### config.mk
export PLATFORM = ihp-sg13g2
export DESIGN_NAME = regwrite_arbiter_flat
export DESIGN_NICKNAME = d
export VERILOG_FILES = /design/src/rtl/regwrite_arbiter_pkg.sv /design/src/rtl/regwrite_arbiter_if.sv /design/src/rtl/regwrite_arbiter_wb_fifo.sv /design/src/rtl/regwrite_arbiter.sv /design/src/flat_wrapper.sv
export SDC_FILE = /design/constraint.sdc
export NUM_CORES = 1
export LEC_CHECK = 0
export ABC_AREA = 0
export BUFFER_PORTS_ARGS = -buffer_cell sg13g2_buf_2
export CAP_MARGIN = 40
export CORE_MARGIN = 24
export CORE_UTILIZATION = 43
export DETAILED_ROUTE_END_ITERATION = 7
export PLACE_DENSITY = 0.65
export SLEW_MARGIN = 40
export SYNTH_ARGS = -nofsm -noshare
export SYNTH_HDL_FRONTEND = slang
export SYNTH_SLANG_ARGS = --single-unit
### constraint.sdc
create_clock -name clk -period 3.5 [get_ports clk]
set_clock_uncertainty 0.1 [all_clocks]
set_input_delay 0.7 -clock clk [delete_from_list [all_inputs] [get_ports clk]]
set_output_delay 0.7 -clock clk [all_outputs]
set_load 0.02 [all_outputs]
### src/rtl/regwrite_arbiter_pkg.sv
// Shared constants for the register-file writeback arbiter.
package regwrite_pkg;

    localparam int DATA_W   = 32;
    localparam int ADDR_W   = 5;
    localparam int NUM_REGS = 32;

    // Writeback source identifiers; also the encoding of the last-grant flag.
    typedef enum logic {
        SRC_ALU = 1'b0,
        SRC_MEM = 1'b1
    } src_e;

endpackage

### src/rtl/regwrite_arbiter_if.sv
// Writeback bus: two producer request channels plus the register-file
// write port and the per-register busy vector returned to decode.
interface regwrite_arbiter_if #(
    parameter int DATA_W = regwrite_pkg::DATA_W,
    parameter int ADDR_W = regwrite_pkg::ADDR_W
);
    import regwrite_pkg::*;

    logic                aluValid;
    logic                aluReady;
    logic [ADDR_W-1:0]   aluReg;
    logic [DATA_W-1:0]   aluData;
    logic                memValid;
    logic                memReady;
    logic [ADDR_W-1:0]   memReg;
    logic [DATA_W-1:0]   memData;
    logic                regWrite;
    logic [ADDR_W-1:0]   writeReg;
    logic [DATA_W-1:0]   writeData;
    logic [NUM_REGS-1:0] busy;

    // Producer / register-file side.
    modport master (
        output aluValid, aluReg, aluData, memValid, memReg, memData,
        input  aluReady, memReady, regWrite, writeReg, writeData, busy
    );

    // Arbiter side.
    modport slave (
        input  aluValid, aluReg, aluData, memValid, memReg, memData,
        output aluReady, memReady, regWrite, writeReg, writeData, busy
    );

endinterface

### src/rtl/regwrite_arbiter_wb_fifo.sv
// Small circular FIFO of {reg, data} writeback entries. Besides the head it
// exposes every slot's valid bit and register index so the parent can build
// the busy vector without waiting for entries to reach the head.
module wb_fifo #(
    parameter int DATA_W = 32,
    parameter int ADDR_W = 5,
    parameter int DEPTH  = 2
) (
    input  logic                         clk,
    input  logic                         rst,
    input  logic                         push_i,
    input  logic [ADDR_W-1:0]            push_reg_i,
    input  logic [DATA_W-1:0]            push_data_i,
    input  logic                         pop_i,
    output logic                         full_o,
    output logic                         empty_o,
    output logic [ADDR_W-1:0]            head_reg_o,
    output logic [DATA_W-1:0]            head_data_o,
    output logic [DEPTH-1:0]             ent_vld_o,
    output logic [DEPTH-1:0][ADDR_W-1:0] ent_reg_o
);
    // DEPTH is a power of two, so pointers wrap by plain overflow.
    localparam int PTR_W = $clog2(DEPTH);
    localparam int CNT_W = $clog2(DEPTH + 1);

    logic [ADDR_W-1:0] reg_q  [DEPTH];
    logic [DATA_W-1:0] data_q [DEPTH];
    logic [PTR_W-1:0]  wr_ptr_q, wr_ptr_d;
    logic [PTR_W-1:0]  rd_ptr_q, rd_ptr_d;
    logic [CNT_W-1:0]  cnt_q, cnt_d;

    // Pointer and occupancy next-state; simultaneous push and pop both apply.
    always_comb begin
        wr_ptr_d = wr_ptr_q;
        rd_ptr_d = rd_ptr_q;
        if (push_i) wr_ptr_d = wr_ptr_q + PTR_W'(1);
        if (pop_i)  rd_ptr_d = rd_ptr_q + PTR_W'(1);
        cnt_d = cnt_q + CNT_W'(push_i) - CNT_W'(pop_i);
    end

    // Control state: flushed immediately by reset.
    always_ff @(posedge clk or posedge rst) begin
        if (rst) begin
            wr_ptr_q <= '0;
            rd_ptr_q <= '0;
            cnt_q    <= '0;
        end else begin
            wr_ptr_q <= wr_ptr_d;
            rd_ptr_q <= rd_ptr_d;
            cnt_q    <= cnt_d;
        end
    end

    // Entry storage; contents are meaningless until marked valid by the count.
    always_ff @(posedge clk) begin
        if (push_i) begin
            reg_q[wr_ptr_q]  <= push_reg_i;
            data_q[wr_ptr_q] <= push_data_i;
        end
    end

    // A slot is live when its distance from the read pointer is below the count.
    always_comb begin
        for (int i = 0; i < DEPTH; i++) begin
            logic [PTR_W-1:0] offs;
            offs         = PTR_W'(i) - rd_ptr_q;
            ent_vld_o[i] = (CNT_W'(offs) < cnt_q);
            ent_reg_o[i] = reg_q[i];
        end
    end

    assign full_o      = (cnt_q == CNT_W'(DEPTH));
    assign empty_o     = (cnt_q == '0);
    assign head_reg_o  = reg_q[rd_ptr_q];
    assign head_data_o = data_q[rd_ptr_q];

    a_no_overflow:  assert property (@(posedge clk) disable iff (rst) !(push_i && full_o));
    a_no_underflow: assert property (@(posedge clk) disable iff (rst) !(pop_i && empty_o));

endmodule

### src/rtl/regwrite_arbiter.sv
// Shares the register file's single write port between ALU and load
// writebacks. Each source queues into its own FIFO; a round-robin arbiter
// drains the heads into a registered write port, and a busy vector marks
// every register with a queued or in-flight write for RAW stall detection.
module regwrite_arbiter #(
    parameter int DATA_W = regwrite_pkg::DATA_W,
    parameter int ADDR_W = regwrite_pkg::ADDR_W,
    parameter int DEPTH  = 2
) (
    input  logic               clk,
    input  logic               rst,
    regwrite_arbiter_if.slave  wb
);
    import regwrite_pkg::*;

    logic                         alu_push, alu_pop, alu_full, alu_empty;
    logic                         mem_push, mem_pop, mem_full, mem_empty;
    logic [ADDR_W-1:0]            alu_head_reg, mem_head_reg;
    logic [DATA_W-1:0]            alu_head_data, mem_head_data;
    logic [DEPTH-1:0]             alu_ent_vld, mem_ent_vld;
    logic [DEPTH-1:0][ADDR_W-1:0] alu_ent_reg, mem_ent_reg;

    src_e                last_q, last_d;
    logic                regWrite_q, regWrite_d;
    logic [ADDR_W-1:0]   writeReg_q, writeReg_d;
    logic [DATA_W-1:0]   writeData_q, writeData_d;
    logic [NUM_REGS-1:0] busy_vec;

    // Ready depends only on registered occupancy (and reset), never on valid.
    assign wb.aluReady = !alu_full && !rst;
    assign wb.memReady = !mem_full && !rst;

    // Writes to r0 complete the handshake but are dropped here.
    assign alu_push = wb.aluValid && wb.aluReady && (wb.aluReg != '0);
    assign mem_push = wb.memValid && wb.memReady && (wb.memReg != '0);

    wb_fifo #(.DATA_W(DATA_W), .ADDR_W(ADDR_W), .DEPTH(DEPTH)) u_alu_fifo (
        .clk         (clk),
        .rst         (rst),
        .push_i      (alu_push),
        .push_reg_i  (wb.aluReg),
        .push_data_i (wb.aluData),
        .pop_i       (alu_pop),
        .full_o      (alu_full),
        .empty_o     (alu_empty),
        .head_reg_o  (alu_head_reg),
        .head_data_o (alu_head_data),
        .ent_vld_o   (alu_ent_vld),
        .ent_reg_o   (alu_ent_reg)
    );

    wb_fifo #(.DATA_W(DATA_W), .ADDR_W(ADDR_W), .DEPTH(DEPTH)) u_mem_fifo (
        .clk         (clk),
        .rst         (rst),
        .push_i      (mem_push),
        .push_reg_i  (wb.memReg),
        .push_data_i (wb.memData),
        .pop_i       (mem_pop),
        .full_o      (mem_full),
        .empty_o     (mem_empty),
        .head_reg_o  (mem_head_reg),
        .head_data_o (mem_head_data),
        .ent_vld_o   (mem_ent_vld),
        .ent_reg_o   (mem_ent_reg)
    );

    // Round-robin grant on the FIFO heads; ALU wins a tie unless it won last.
    always_comb begin
        alu_pop     = 1'b0;
        mem_pop     = 1'b0;
        last_d      = last_q;
        regWrite_d  = 1'b0;
        writeReg_d  = writeReg_q;
        writeData_d = writeData_q;
        if (!alu_empty && (mem_empty || last_q == SRC_MEM)) begin
            alu_pop     = 1'b1;
            last_d      = SRC_ALU;
            regWrite_d  = 1'b1;
            writeReg_d  = alu_head_reg;
            writeData_d = alu_head_data;
        end else if (!mem_empty) begin
            mem_pop     = 1'b1;
            last_d      = SRC_MEM;
            regWrite_d  = 1'b1;
            writeReg_d  = mem_head_reg;
            writeData_d = mem_head_data;
        end
    end

    // Registered write port and last-grant flag; reset primes ALU to win first.
    always_ff @(posedge clk or posedge rst) begin
        if (rst) begin
            last_q      <= SRC_MEM;
            regWrite_q  <= 1'b0;
            writeReg_q  <= '0;
            writeData_q <= '0;
        end else begin
            last_q      <= last_d;
            regWrite_q  <= regWrite_d;
            writeReg_q  <= writeReg_d;
            writeData_q <= writeData_d;
        end
    end

    // Busy: any live FIFO entry or the write currently on the port.
    always_comb begin
        busy_vec = '0;
        for (int i = 0; i < DEPTH; i++) begin
            if (alu_ent_vld[i]) busy_vec[alu_ent_reg[i]] = 1'b1;
            if (mem_ent_vld[i]) busy_vec[mem_ent_reg[i]] = 1'b1;
        end
        if (regWrite_q) busy_vec[writeReg_q] = 1'b1;
        busy_vec[0] = 1'b0;
    end

    assign wb.regWrite  = regWrite_q;
    assign wb.writeReg  = writeReg_q;
    assign wb.writeData = writeData_q;
    assign wb.busy      = busy_vec;

endmodule

### src/flat_wrapper.sv
// flat-port wrapper written by rule: the top's interface ports become plain ports
module regwrite_arbiter_flat import regwrite_pkg::*;
#(
    parameter int DATA_W = regwrite_pkg::DATA_W,
    parameter int ADDR_W = regwrite_pkg::ADDR_W,
    parameter int DEPTH  = 2
)
  (clk, rst, wb_aluValid, wb_aluReg, wb_aluData, wb_memValid, wb_memReg, wb_memData, wb_aluReady, wb_memReady, wb_regWrite, wb_writeReg, wb_writeData, wb_busy);
  regwrite_arbiter_if #(.DATA_W(DATA_W), .ADDR_W(ADDR_W)) wb_i ();
  input  logic clk;
  input  logic rst;
  input wire logic [$bits(wb_i.aluValid)-1:0] wb_aluValid;
  input wire logic [$bits(wb_i.aluReg)-1:0] wb_aluReg;
  input wire logic [$bits(wb_i.aluData)-1:0] wb_aluData;
  input wire logic [$bits(wb_i.memValid)-1:0] wb_memValid;
  input wire logic [$bits(wb_i.memReg)-1:0] wb_memReg;
  input wire logic [$bits(wb_i.memData)-1:0] wb_memData;
  output wire logic [$bits(wb_i.aluReady)-1:0] wb_aluReady;
  output wire logic [$bits(wb_i.memReady)-1:0] wb_memReady;
  output wire logic [$bits(wb_i.regWrite)-1:0] wb_regWrite;
  output wire logic [$bits(wb_i.writeReg)-1:0] wb_writeReg;
  output wire logic [$bits(wb_i.writeData)-1:0] wb_writeData;
  output wire logic [$bits(wb_i.busy)-1:0] wb_busy;
  assign wb_i.aluValid = wb_aluValid;
  assign wb_i.aluReg = wb_aluReg;
  assign wb_i.aluData = wb_aluData;
  assign wb_i.memValid = wb_memValid;
  assign wb_i.memReg = wb_memReg;
  assign wb_i.memData = wb_memData;
  assign wb_aluReady = wb_i.aluReady;
  assign wb_memReady = wb_i.memReady;
  assign wb_regWrite = wb_i.regWrite;
  assign wb_writeReg = wb_i.writeReg;
  assign wb_writeData = wb_i.writeData;
  assign wb_busy = wb_i.busy;
  regwrite_arbiter #(.DATA_W(DATA_W), .ADDR_W(ADDR_W), .DEPTH(DEPTH)) u_core (.clk(clk), .rst(rst), .wb(wb_i));
endmodule
# --- Word level (Yosys, flattened, before mapping) ---
# Memories as Yosys holds them, arrays and structs flattened.
# Cells that the tools add are included.
# Widths: inputs -> output; s select.
word_totals:
  input_bits: 78
  memories: 4
  ramBits: 148
  regBits: 47
memory_table:
  columns: ["name", "depth", "width", "rd", "rd_clocked_by_memory_dff", "write_ports", "line_no", "text"]
  rows:
  - ["u_core.u_alu_fifo.data_q", 2, 32, 1, 0, 1, "regwrite_arbiter_wb_fifo.sv:27", "logic [DATA_W-1:0] data_q [DEPTH];"]
  - ["u_core.u_mem_fifo.data_q", 2, 32, 1, 0, 1, "regwrite_arbiter_wb_fifo.sv:27", null]
  - ["u_core.u_alu_fifo.reg_q", 2, 5, 3, 0, 1, "regwrite_arbiter_wb_fifo.sv:26", "logic [ADDR_W-1:0] reg_q [DEPTH];"]
  - ["u_core.u_mem_fifo.reg_q", 2, 5, 3, 0, 1, "regwrite_arbiter_wb_fifo.sv:26", null]
classes:
  bitwise_logic: 4
  eq_ne: 3
  addsub: 12
  muxes: 29
  n_lt_le_gt_ge: 14
  reduce_logical: 21
op_table:
  columns: ["operator", "n"]
  rows:
  - ["$mux 32", 7]
  - ["$or 32x32->32", 4]
  - ["$lt 5x6->1 const B", 5]
  - ["$demux 1 s5", 5]
  - ["$ge 5x1->1 const B", 5]
  - ["$mux 1", 15]
  - ["$logic_and 1x1->1", 12]
  - ["$mux 5", 2]
  - ["$reduce_bool 5->1", 2]
  - ["$lt 1x2->1", 4]
  - ["$add 1x1->1 const B", 4]
  - ["$add 2x1->2", 2]
  - ["$eq 2x2->1 const B", 2]
  - ["$logic_not 1->1", 4]
  - ["$logic_not 2->1", 2]
  - ["$sub 1x1->1 const A", 4]
  - ["$sub 2x1->2", 2]
  - ["$ne 2x2->1 const B", 1]
  - ["$logic_or 1x1->1", 1]

# --- Logic depth before layout (Yosys ltp) ---
# Gate-level depths: netlist (run 1).
# An unclocked memory read counts as a cell.
depth:
  word_depth: 14
  mapped_depth: 8

# --- Hierarchy ---
# A second synthesis (run 1) with hierarchy kept.
hier_totals:
  hier_cells: 833
  hier_area_um2: 17802.7
modules_own_cells:
  columns: ["module", "area_per_inst_um2", "cells_per_inst", "instances"]
  rows:
  - ["wb_fifo", 6328.6, 219, 2]
  - ["regwrite_arbiter", 5145.5, 395, 1]

# --- Worst setup path before layout (run 1) ---
# Ideal clock, no wire load.
synth_timing:
  path_type: "reg-to-output"
  startpoint: "register u_core.writeReg_q[2] (netlist: u_core.wb.writeReg[2])"
  endpoint: "output port wb_busy[12]"
  required_ps: 2700
  stages_incl_launch_ff: 7
  path_slack_ps: 1800
  t_arrival_ps: 900
  n_path_buf: 2
  path_cell_list: "dfrbpq_1 > buf_1 > nor2b_1 > and2_1 > buf_1 > a22oi_1 > nand4_1"
synth_via:
  elab_chain_len: 6
synth_lines:
  columns: ["item", "line_no", "text"]
  rows:
  - ["from (decl)", "regwrite_arbiter.sv:25", "logic [ADDR_W-1:0] writeReg_q, writeReg_d;"]
  - ["from (signal assigned)", "regwrite_arbiter.sv:100", "writeReg_q <= writeReg_d;"]
  - ["$lt 5x6->1 (not written as such) or $ge 5x1->1 (tied branches)", "regwrite_arbiter.sv:112", "if (regWrite_q) busy_vec[writeReg_q] = 1'b1;"]
  - ["$logic_and 1x1->1 (not written as such)", "regwrite_arbiter.sv:112", null]
  - ["$mux 1 (not written as such)", "regwrite_arbiter.sv:112", null]
  - ["$demux 1 s5 (*)", "regwrite_arbiter.sv:112", null]
  - ["$or 32x32->32 (no line) (*)", null, null]
  - ["$mux 32 (*)", "regwrite_arbiter.sv:112", null]
  - ["to (decl)", "flat_wrapper.sv:23", "output wire logic [$bits(wb_i.busy)-1:0] wb_busy;"]
# Mark *: on every way between the ends. The rest lies on a longest branch, timed or not.

# --- Worst setup path after layout (run 1) ---
layout_timing:
  startpoint: "register u_core.u_mem_fifo.rd_ptr_q"
  endpoint: "output port wb_busy[30]"
layout_via:
  elab_chain_len: 9
layout_lines:
  columns: ["item", "line_no", "text"]
  rows:
  - ["from (decl)", "regwrite_arbiter_wb_fifo.sv:29", "logic [PTR_W-1:0] rd_ptr_q, rd_ptr_d;"]
  - ["from (signal assigned)", "regwrite_arbiter_wb_fifo.sv:49", "rd_ptr_q <= rd_ptr_d;"]
  - ["$sub 1x1->1", "regwrite_arbiter_wb_fifo.sv:66", "offs = PTR_W'(i) - rd_ptr_q;"]
  - ["$lt 1x2->1", "regwrite_arbiter_wb_fifo.sv:67", "ent_vld_o[i] = (CNT_W'(offs) < cnt_q);"]
  - ["$mux 32", "regwrite_arbiter.sv:110", "if (mem_ent_vld[i]) busy_vec[mem_ent_reg[i]] = 1'b1;"]
  - ["$or 32x32->32 (no line)", null, null]
  - ["$mux 32", "regwrite_arbiter.sv:109", "if (alu_ent_vld[i]) busy_vec[alu_ent_reg[i]] = 1'b1;"]
  - ["$or 32x32->32 (no line)", null, null]
  - ["$mux 32 (*)", "regwrite_arbiter.sv:110", null]
  - ["$or 32x32->32 (no line)", null, null]
  - ["$mux 32 (*)", "regwrite_arbiter.sv:112", null]
# Marks and branches as above.

==> results of run 1 <==
how the worst max path moves through the flow:
stage	cells after the start	slack, ns	start	end
2_1_floorplan	1	1.67	rst	u_core.last_q
3_3_place_gp	7	1.14	rst	u_core.u_mem_fifo.data_q[1][10]
3_5_place_dp	7	1.10	rst	u_core.u_mem_fifo.data_q[1][16]
4_1_cts	6	1.18	u_core.u_mem_fifo.rd_ptr_q	wb_busy[13]
5_1_grt	6	1.04	u_core.u_mem_fifo.rd_ptr_q	wb_busy[1]
6_report	6	1.18	u_core.u_mem_fifo.rd_ptr_q	wb_busy[30]
report_power, final:
part / total, mW / internal [mW] / switching, mW
Clock: 2.05 / 1.36 / 0.689
Combinational: 3.41 / 1.66 / 1.75
Sequential: 5.06 / 4.59 / 0.470
final cells by class:
type | instances | area share [%]
Clock buffer | 49 | 6.83
Clock inverter | 3 | 0.0741
Inverter | 20 | 0.494
Multi-Input combinational cell | 663 | 35.8
Sequential cell | 195 | 43.4
Tie cell | 149 | 4.91
Timing Repair Buffer | 220 | 8.50
cell families (layout without fill, tap and decap cells):
family	Yosys count	in the layout	synth area share, %
AND/OR/NAND/NOR	286	286	13.7
buffers and inverters	120	292	7.35
multiplexers	187	187	18.0
flip-flops	195	195	50.7
XOR/XNOR	4	4	0.308
AO/OA/AOI/OAI	186	186	9.88
other	2	149	0.0770
per-layer routing:
metal	up-vias	wire length (um)
Metal5	-	72
Metal4	18	1160
Metal3	195	18300
Metal2	3348	18900
Metal1	4051	-
worst max-delay path, cell delays in order (launching register included):
cell and delay [ns]:
dfrbpq_1 0.21, buf_1 0.15, a21oi_2 0.13, nor3_2 0.32, a22oi_1 0.16, nand3_1 0.07, buf_2 0.12
flip-flops by register name, summed over array words and instances (netlist names), 2 cells and up:
register                  cells
u_core.u_alu_fifo.cnt_q       2
u_core.u_alu_fifo.data_q     64
u_core.u_alu_fifo.reg_q      10
u_core.u_mem_fifo.cnt_q       2
u_core.u_mem_fifo.data_q     64
u_core.u_mem_fifo.reg_q      10
u_core.wb.writeData          32
u_core.wb.writeReg            5
synth_stat cells:
master | number | area share, %
nor2_1 | 8 | 0.31
buf_16 | 5 | 1.2
nand4_1 | 6 | 0.35
tiehi | 1 | 0.039
buf_8 | 20 | 2.5
buf_2 | 18 | 0.87
tielo | 1 | 0.039
nor4_2 | 1 | 0.12
nor4_1 | 1 | 0.058
nand2b_1 | 10 | 0.48
a22oi_1 | 59 | 3.4
nor2_2 | 1 | 0.058
nand3_1 | 36 | 1.7
inv_1 | 20 | 0.58
dfrbpq_1 | 195 | 51
a21o_1 | 1 | 0.067
a21oi_2 | 12 | 0.92
xnor2_1 | 3 | 0.23
nor2b_1 | 85 | 4.1
nand2_1 | 81 | 3.1
nor3_2 | 8 | 0.69
a21oi_1 | 74 | 3.6
nand3b_1 | 5 | 0.34
buf_1 | 57 | 2.2
nand2b_2 | 1 | 0.077
and2_1 | 16 | 0.77
nor3_1 | 15 | 0.72
mux2_1 | 187 | 18
or2_1 | 2 | 0.096
and3_1 | 10 | 0.67
xor2_1 | 1 | 0.077
o21ai_1 | 40 | 1.9
stage by stage:
step / power, mW / instances / utilization [%]
final: 10.5 / 1299 / 51.6
after global routing: 11.1 / 1299 / 51.6
after CTS: 10.6 / 1299 / 51.6
after detailed placement: 8.53 / 1247 / 48.0
after global placement: 8.47 / 1247 / 48.0
after floorplan: 7.84 / 1127 / -
==> flow_metrics.env, run 1 <==
export IMPL_slew_viol_final=0
export IMPL_violations="max-fanout violations"
export IMPL_grt_use_metal2_pct=18.0
export IMPL_max_vdd_ir_drop_mv=14.2
export IMPL_io_pins=150
export IMPL_use_metal3_pct=13.2
export IMPL_grt_use_metal4_pct=0.151
export IMPL_hold_end="u_core.wb.writeData[25]"
export IMPL_layout_common_cells="dfrbpq_1 (195), mux2_1 (187), buf_2 (152), tiehi (148), nor2b_1 (85)"
export IMPL_hold_viol=0
export IMPL_hp_class="reg2reg"
export IMPL_nNetsFinal=1376
export IMPL_worstSetupStartpointType="flip-flop"
export IMPL_postCtsHoldBufs=0
export IMPL_fin_area_um2=22000
export IMPL_worst_ep_arrival_time_ns=1.52
export IMPL_regArea_um2=9550
export IMPL_mostFrequentLayoutCell="dfrbpq_1"
export IMPL_vias=7612
export IMPL_area_growth_pct=16.9
export IMPL_place_port_buffers=148
export IMPL_synth_area_um2=18800
export IMPL_drc=0
export IMPL_worstSkewPairLatency_ns=0.37
export IMPL_status="complete, but fails checks"
export IMPL_die_y_um=257
export IMPL_cts_tree="done"
export IMPL_drv_fanout=1
export IMPL_cts_buffers=49
export IMPL_r2r_end="u_core.wb.writeData[16]"
export IMPL_track_usage_pct=7.72
export IMPL_timing_rr_start="u_core.u_mem_fifo.cnt_q[0]"
export IMPL_holdWs_ns=0.183
export IMPL_ys_seq_area_share_pct=50.7
export IMPL_r2r_cells=7
export IMPL_rows=54
export IMPL_cts_resized=0
export IMPL_synth_seq_cells=195
export IMPL_post_cts_setup_buffers=0
export IMPL_path_class="reg2out"
export IMPL_pre_cts_slack_ns=1.10
export IMPL_nFillCells=2422
export IMPL_rsz0062_at_grt="false"
export IMPL_antenna_cells=0
export IMPL_antenna_found_initial=0
export IMPL_initial_core_util_pct=44.1
export IMPL_fin_crit_sh_pct=66.3
export IMPL_fp_coreArea_um2=42700
export IMPL_gp_congestion=0.516
export IMPL_grt_pass1_vias=8166
export IMPL_powerDensity_nw_per_um2=478
export IMPL_worst_ep_required_time_ns=2.70
export IMPL_die_area_um2=66200
export IMPL_routedWlPerCell_um=29.6
export IMPL_dp_hpwl_um=30100
export IMPL_cts_clk_slew_worst_paths_ns=0.03
export IMPL_drv_cap=0
export IMPL_crit_path_max_fanout=8
export IMPL_cts_buffer_depth=3
export IMPL_grt_busiest_layer="Metal2"
export IMPL_power_leakage_nw=1430
export IMPL_multi_input_area_um2=7890
export IMPL_dieWidth_um=257
export IMPL_synth_cell_types=32
export IMPL_tapCellCount=0
export IMPL_ctsHtreeMaxLevel=5
export IMPL_dr_pass1_iters=5
export IMPL_ant_nets=0
export IMPL_drive_gt1_share_pct=17.2
export IMPL_numClockSinks=195
export IMPL_max_clock_freq_ghz=0.431
export IMPL_syn_avg_cell_area_um2=19.2
export IMPL_setup_tns_ns=0
export IMPL_period_minus_slack_ns=2.32
export IMPL_hold_start="u_core.wb.writeData[25]"
export IMPL_ys_warn_count=1
export IMPL_grt_overflow=0
export IMPL_postPlaceCellArea_um2=20500
export IMPL_slew_headroom_pct=82.1
export IMPL_holdPathStages=2
export IMPL_routed_via_density=5.86
export IMPL_worst_slack_ns=1.18
export IMPL_drtIter0Drc=365
export IMPL_syn_inst=980
export IMPL_clk_root_buffer_cell="buf_8"
export IMPL_tightest_slew_ns=0.450
export IMPL_rrSetupSlack_ns=1.73
export IMPL_wirelength_um=38400
export IMPL_setup_viol=0
export IMPL_crit_path_end_kind="output pin"
export IMPL_grt_max_degree=17
export IMPL_grt_pass1_wl_um=58400
Note: power is estimated with default switching activity, not from simulation.
==> run 2, diff against run 1 <==
--- a/config.mk
+++ b/config.mk
@@ -11,7 +11,7 @@
 export CORE_MARGIN = 24
 export CORE_UTILIZATION = 43
 export DETAILED_ROUTE_END_ITERATION = 7
-export PLACE_DENSITY = 0.65
+export PLACE_DENSITY = 0.67
 export SLEW_MARGIN = 40
 export SYNTH_ARGS = -nofsm -noshare
 export SYNTH_HDL_FRONTEND = slang
==> constraint.sdc (replaced) <==
create_clock -name clk -period 2.1 [get_ports clk]
set_clock_uncertainty 0.1 [all_clocks]
set_input_delay 0.42 -clock clk [delete_from_list [all_inputs] [get_ports clk]]
set_output_delay 0.42 -clock clk [all_outputs]
set_load 0.02 [all_outputs]
==> run 2 against run 1 <==
Utilization is 1.0 points higher. Critical path depth stayed put. Non-clock buffer count is 27 higher. Highest routed layer unchanged. The run still ends with max-fanout violations unresolved. Largest cell class unchanged.
==> flow_metrics.env, run 2 (synthesis gave the netlist of run 1 again) <==
export IMPL_fin_crit_sh_pct=95.7
export IMPL_routed_via_density=5.90
export IMPL_initial_core_util_pct=44.1
export IMPL_crit_start="u_core.u_mem_fifo.cnt_q[0]"
export IMPL_fp_coreArea_um2=42700
export IMPL_tapCellCount=0
export IMPL_pre_cts_slack_ns=0.310
export IMPL_die_y_um=257
export IMPL_gp_congestion=0.531
export IMPL_endpoint="wb_busy[12]"
export IMPL_routedWlPerCell_um=30.0
export IMPL_dr_pass1_iters=4
export IMPL_nNetsFinal=1403
export IMPL_status="complete, but fails checks"
export IMPL_die_area_um2=66200
export IMPL_setup_tns_ns=0
export IMPL_drc=0
export IMPL_worstSkewPairLatency_ns=0.37
export IMPL_r2r_cells=7
export IMPL_crit_path_end_kind="output pin"
export IMPL_seqPwrFrac_pct=47.6
export IMPL_dp_hpwl_um=31400
export IMPL_dieWidth_um=257
export IMPL_cts_buffer_depth=3
export IMPL_io_pins=150
export IMPL_clk_root_buffer_cell="buf_8"
export IMPL_max_vdd_ir_drop_mv=16.0
export IMPL_nFillCells=2305
export IMPL_p_sw_mw=4.97
export IMPL_drv_cap=0
export IMPL_worst_ep_arrival_time_ns=1.49
export IMPL_place_port_buffers=148
export IMPL_track_usage_pct=7.91
export IMPL_ctsHtreeMaxLevel=5
export IMPL_antenna_found_initial=0
export IMPL_drive_gt1_share_pct=18.9
export IMPL_max_clock_freq_ghz=0.498
export IMPL_power_leakage_nw=1430
export IMPL_grt_overflow=0
export IMPL_antenna_cells=0
export IMPL_worstSetupStartpointType="flip-flop"
export IMPL_crit_path_max_fanout=7
export IMPL_violations="max-fanout violations"
export IMPL_post_cts_setup_buffers=0
export IMPL_slew_headroom_pct=84.0
export IMPL_cts_clk_slew_worst_paths_ns=0.03
export IMPL_drtIter0Drc=351
export IMPL_r2r_end="u_core.wb.writeData[29]"
export IMPL_layout_common_cells="dfrbpq_1 (195), mux2_1 (187), buf_2 (163), tiehi (148), nor2b_1 (85)"
export IMPL_cts_resized=0
export IMPL_cts_buffers=49
export IMPL_powerDensity_nw_per_um2=794
export IMPL_grt_pass1_wl_um=59200
export IMPL_ant_nets=0
export IMPL_rsz0062_at_grt="false"
export IMPL_hp_class="in2reg"
export IMPL_rrSetupSlack_ns=0.43
export IMPL_numClockSinks=195
export IMPL_combinationalPowerShare_pct=33.4
export IMPL_path_class="reg2out"
export IMPL_grt_max_degree=17
export IMPL_vias=7819
export IMPL_clkPwrFrac_pct=19.0
export IMPL_mostFrequentLayoutCell="dfrbpq_1"
export IMPL_period_minus_slack_ns=2.01
export IMPL_grt_pass1_vias=8006
export IMPL_hold_viol=0
export IMPL_p_int_mw=12.9
export IMPL_tightest_slew_ns=0.401
export IMPL_worst_ep_required_time_ns=1.58
export IMPL_timing_rr_start="u_core.u_mem_fifo.cnt_q[0]"
export IMPL_slew_viol_final=0
export IMPL_area_growth_pct=19.2
export IMPL_drv_fanout=1
export IMPL_setup_viol=0
export IMPL_worst_slack_ns=0.0907
export IMPL_postCtsHoldBufs=0
export IMPL_wirelength_um=39700
export IMPL_cts_tree="done"
export IMPL_rows=54
export IMPL_swShare_pct=27.8
## run 2: worst min path at each step
| stage | slack, ns | endpoint | cells past startpoint | start |
|---|---|---|---|---|
| after floorplan | 0.17 | u_core.u_alu_fifo.wr_ptr_q | 1 | u_core.u_alu_fifo.wr_ptr_q |
| after global placement | 0.17 | u_core.wb.writeData[27] | 2 | u_core.wb.writeData[27] |
| after detailed placement | 0.17 | u_core.wb.writeData[27] | 2 | u_core.wb.writeData[27] |
| after CTS | 0.12 | u_core.u_mem_fifo.data_q[1][21] | 2 | wb_memData[21] |
| after global routing | 0.11 | u_core.u_alu_fifo.data_q[1][1] | 2 | wb_aluData[1] |
| final | 0.14 | u_core.u_alu_fifo.data_q[1][2] | 2 | wb_aluData[2] |
## run 2: through the flow
stage | hold WS, ns | utilization, % | power (mW) | cell area, um2 | cells
6_report | 0.144 | 52.6 | 17.8 | 22500 | 1326
5_1_grt | 0.111 | 52.6 | 18.8 | 22500 | 1326
4_1_cts | 0.115 | 52.2 | 17.8 | 22300 | 1317
3_5_place_dp | 0.175 | 48.7 | 14.4 | 20800 | 1265
3_3_place_gp | 0.171 | 48.6 | 14.3 | 20800 | 1264
2_1_floorplan | 0.168 | - | 13.1 | 19900 | 1127
## run 2: cell type report
type                            instances  area (um2)  area share [%]
Tie cell                              149        1080            4.81
Clock buffer                           49        1500            6.69
Clock inverter                          3        16.3          0.0727
Inverter                               20         109           0.484
Timing Repair Buffer                  247        2320            10.3
Multi-Input combinational cell        663        7890            35.1
Sequential cell                       195        9550            42.5
## run 2: metal layers
layer | routed length (um) | GRT usage [%]
Metal2 | 19900 | 18.9
Metal3 | 18300 | 13.1
Metal4 | 1320 | 0.237
Metal5 | 184 | 0
## run 2: critical path: stages, from the launching register on
cell and delay, ns:
dfrbpq_1 0.23, buf_1 0.14, nand2b_1 0.19, a21oi_2 0.23, nand3_1 0.13, nand4_1 0.08, buf_2 0.12
## run 2: power by group through the flow
stage / clock, mW / sequential [mW] / combinational, mW
final: 3.39 / 8.48 / 5.96
after global routing: 3.58 / 8.65 / 6.54
after CTS: 3.42 / 8.50 / 5.92
after detailed placement: 0 / 8.53 / 5.89
after global placement: 0 / 8.49 / 5.78
after floorplan: 0 / 8.27 / 4.79
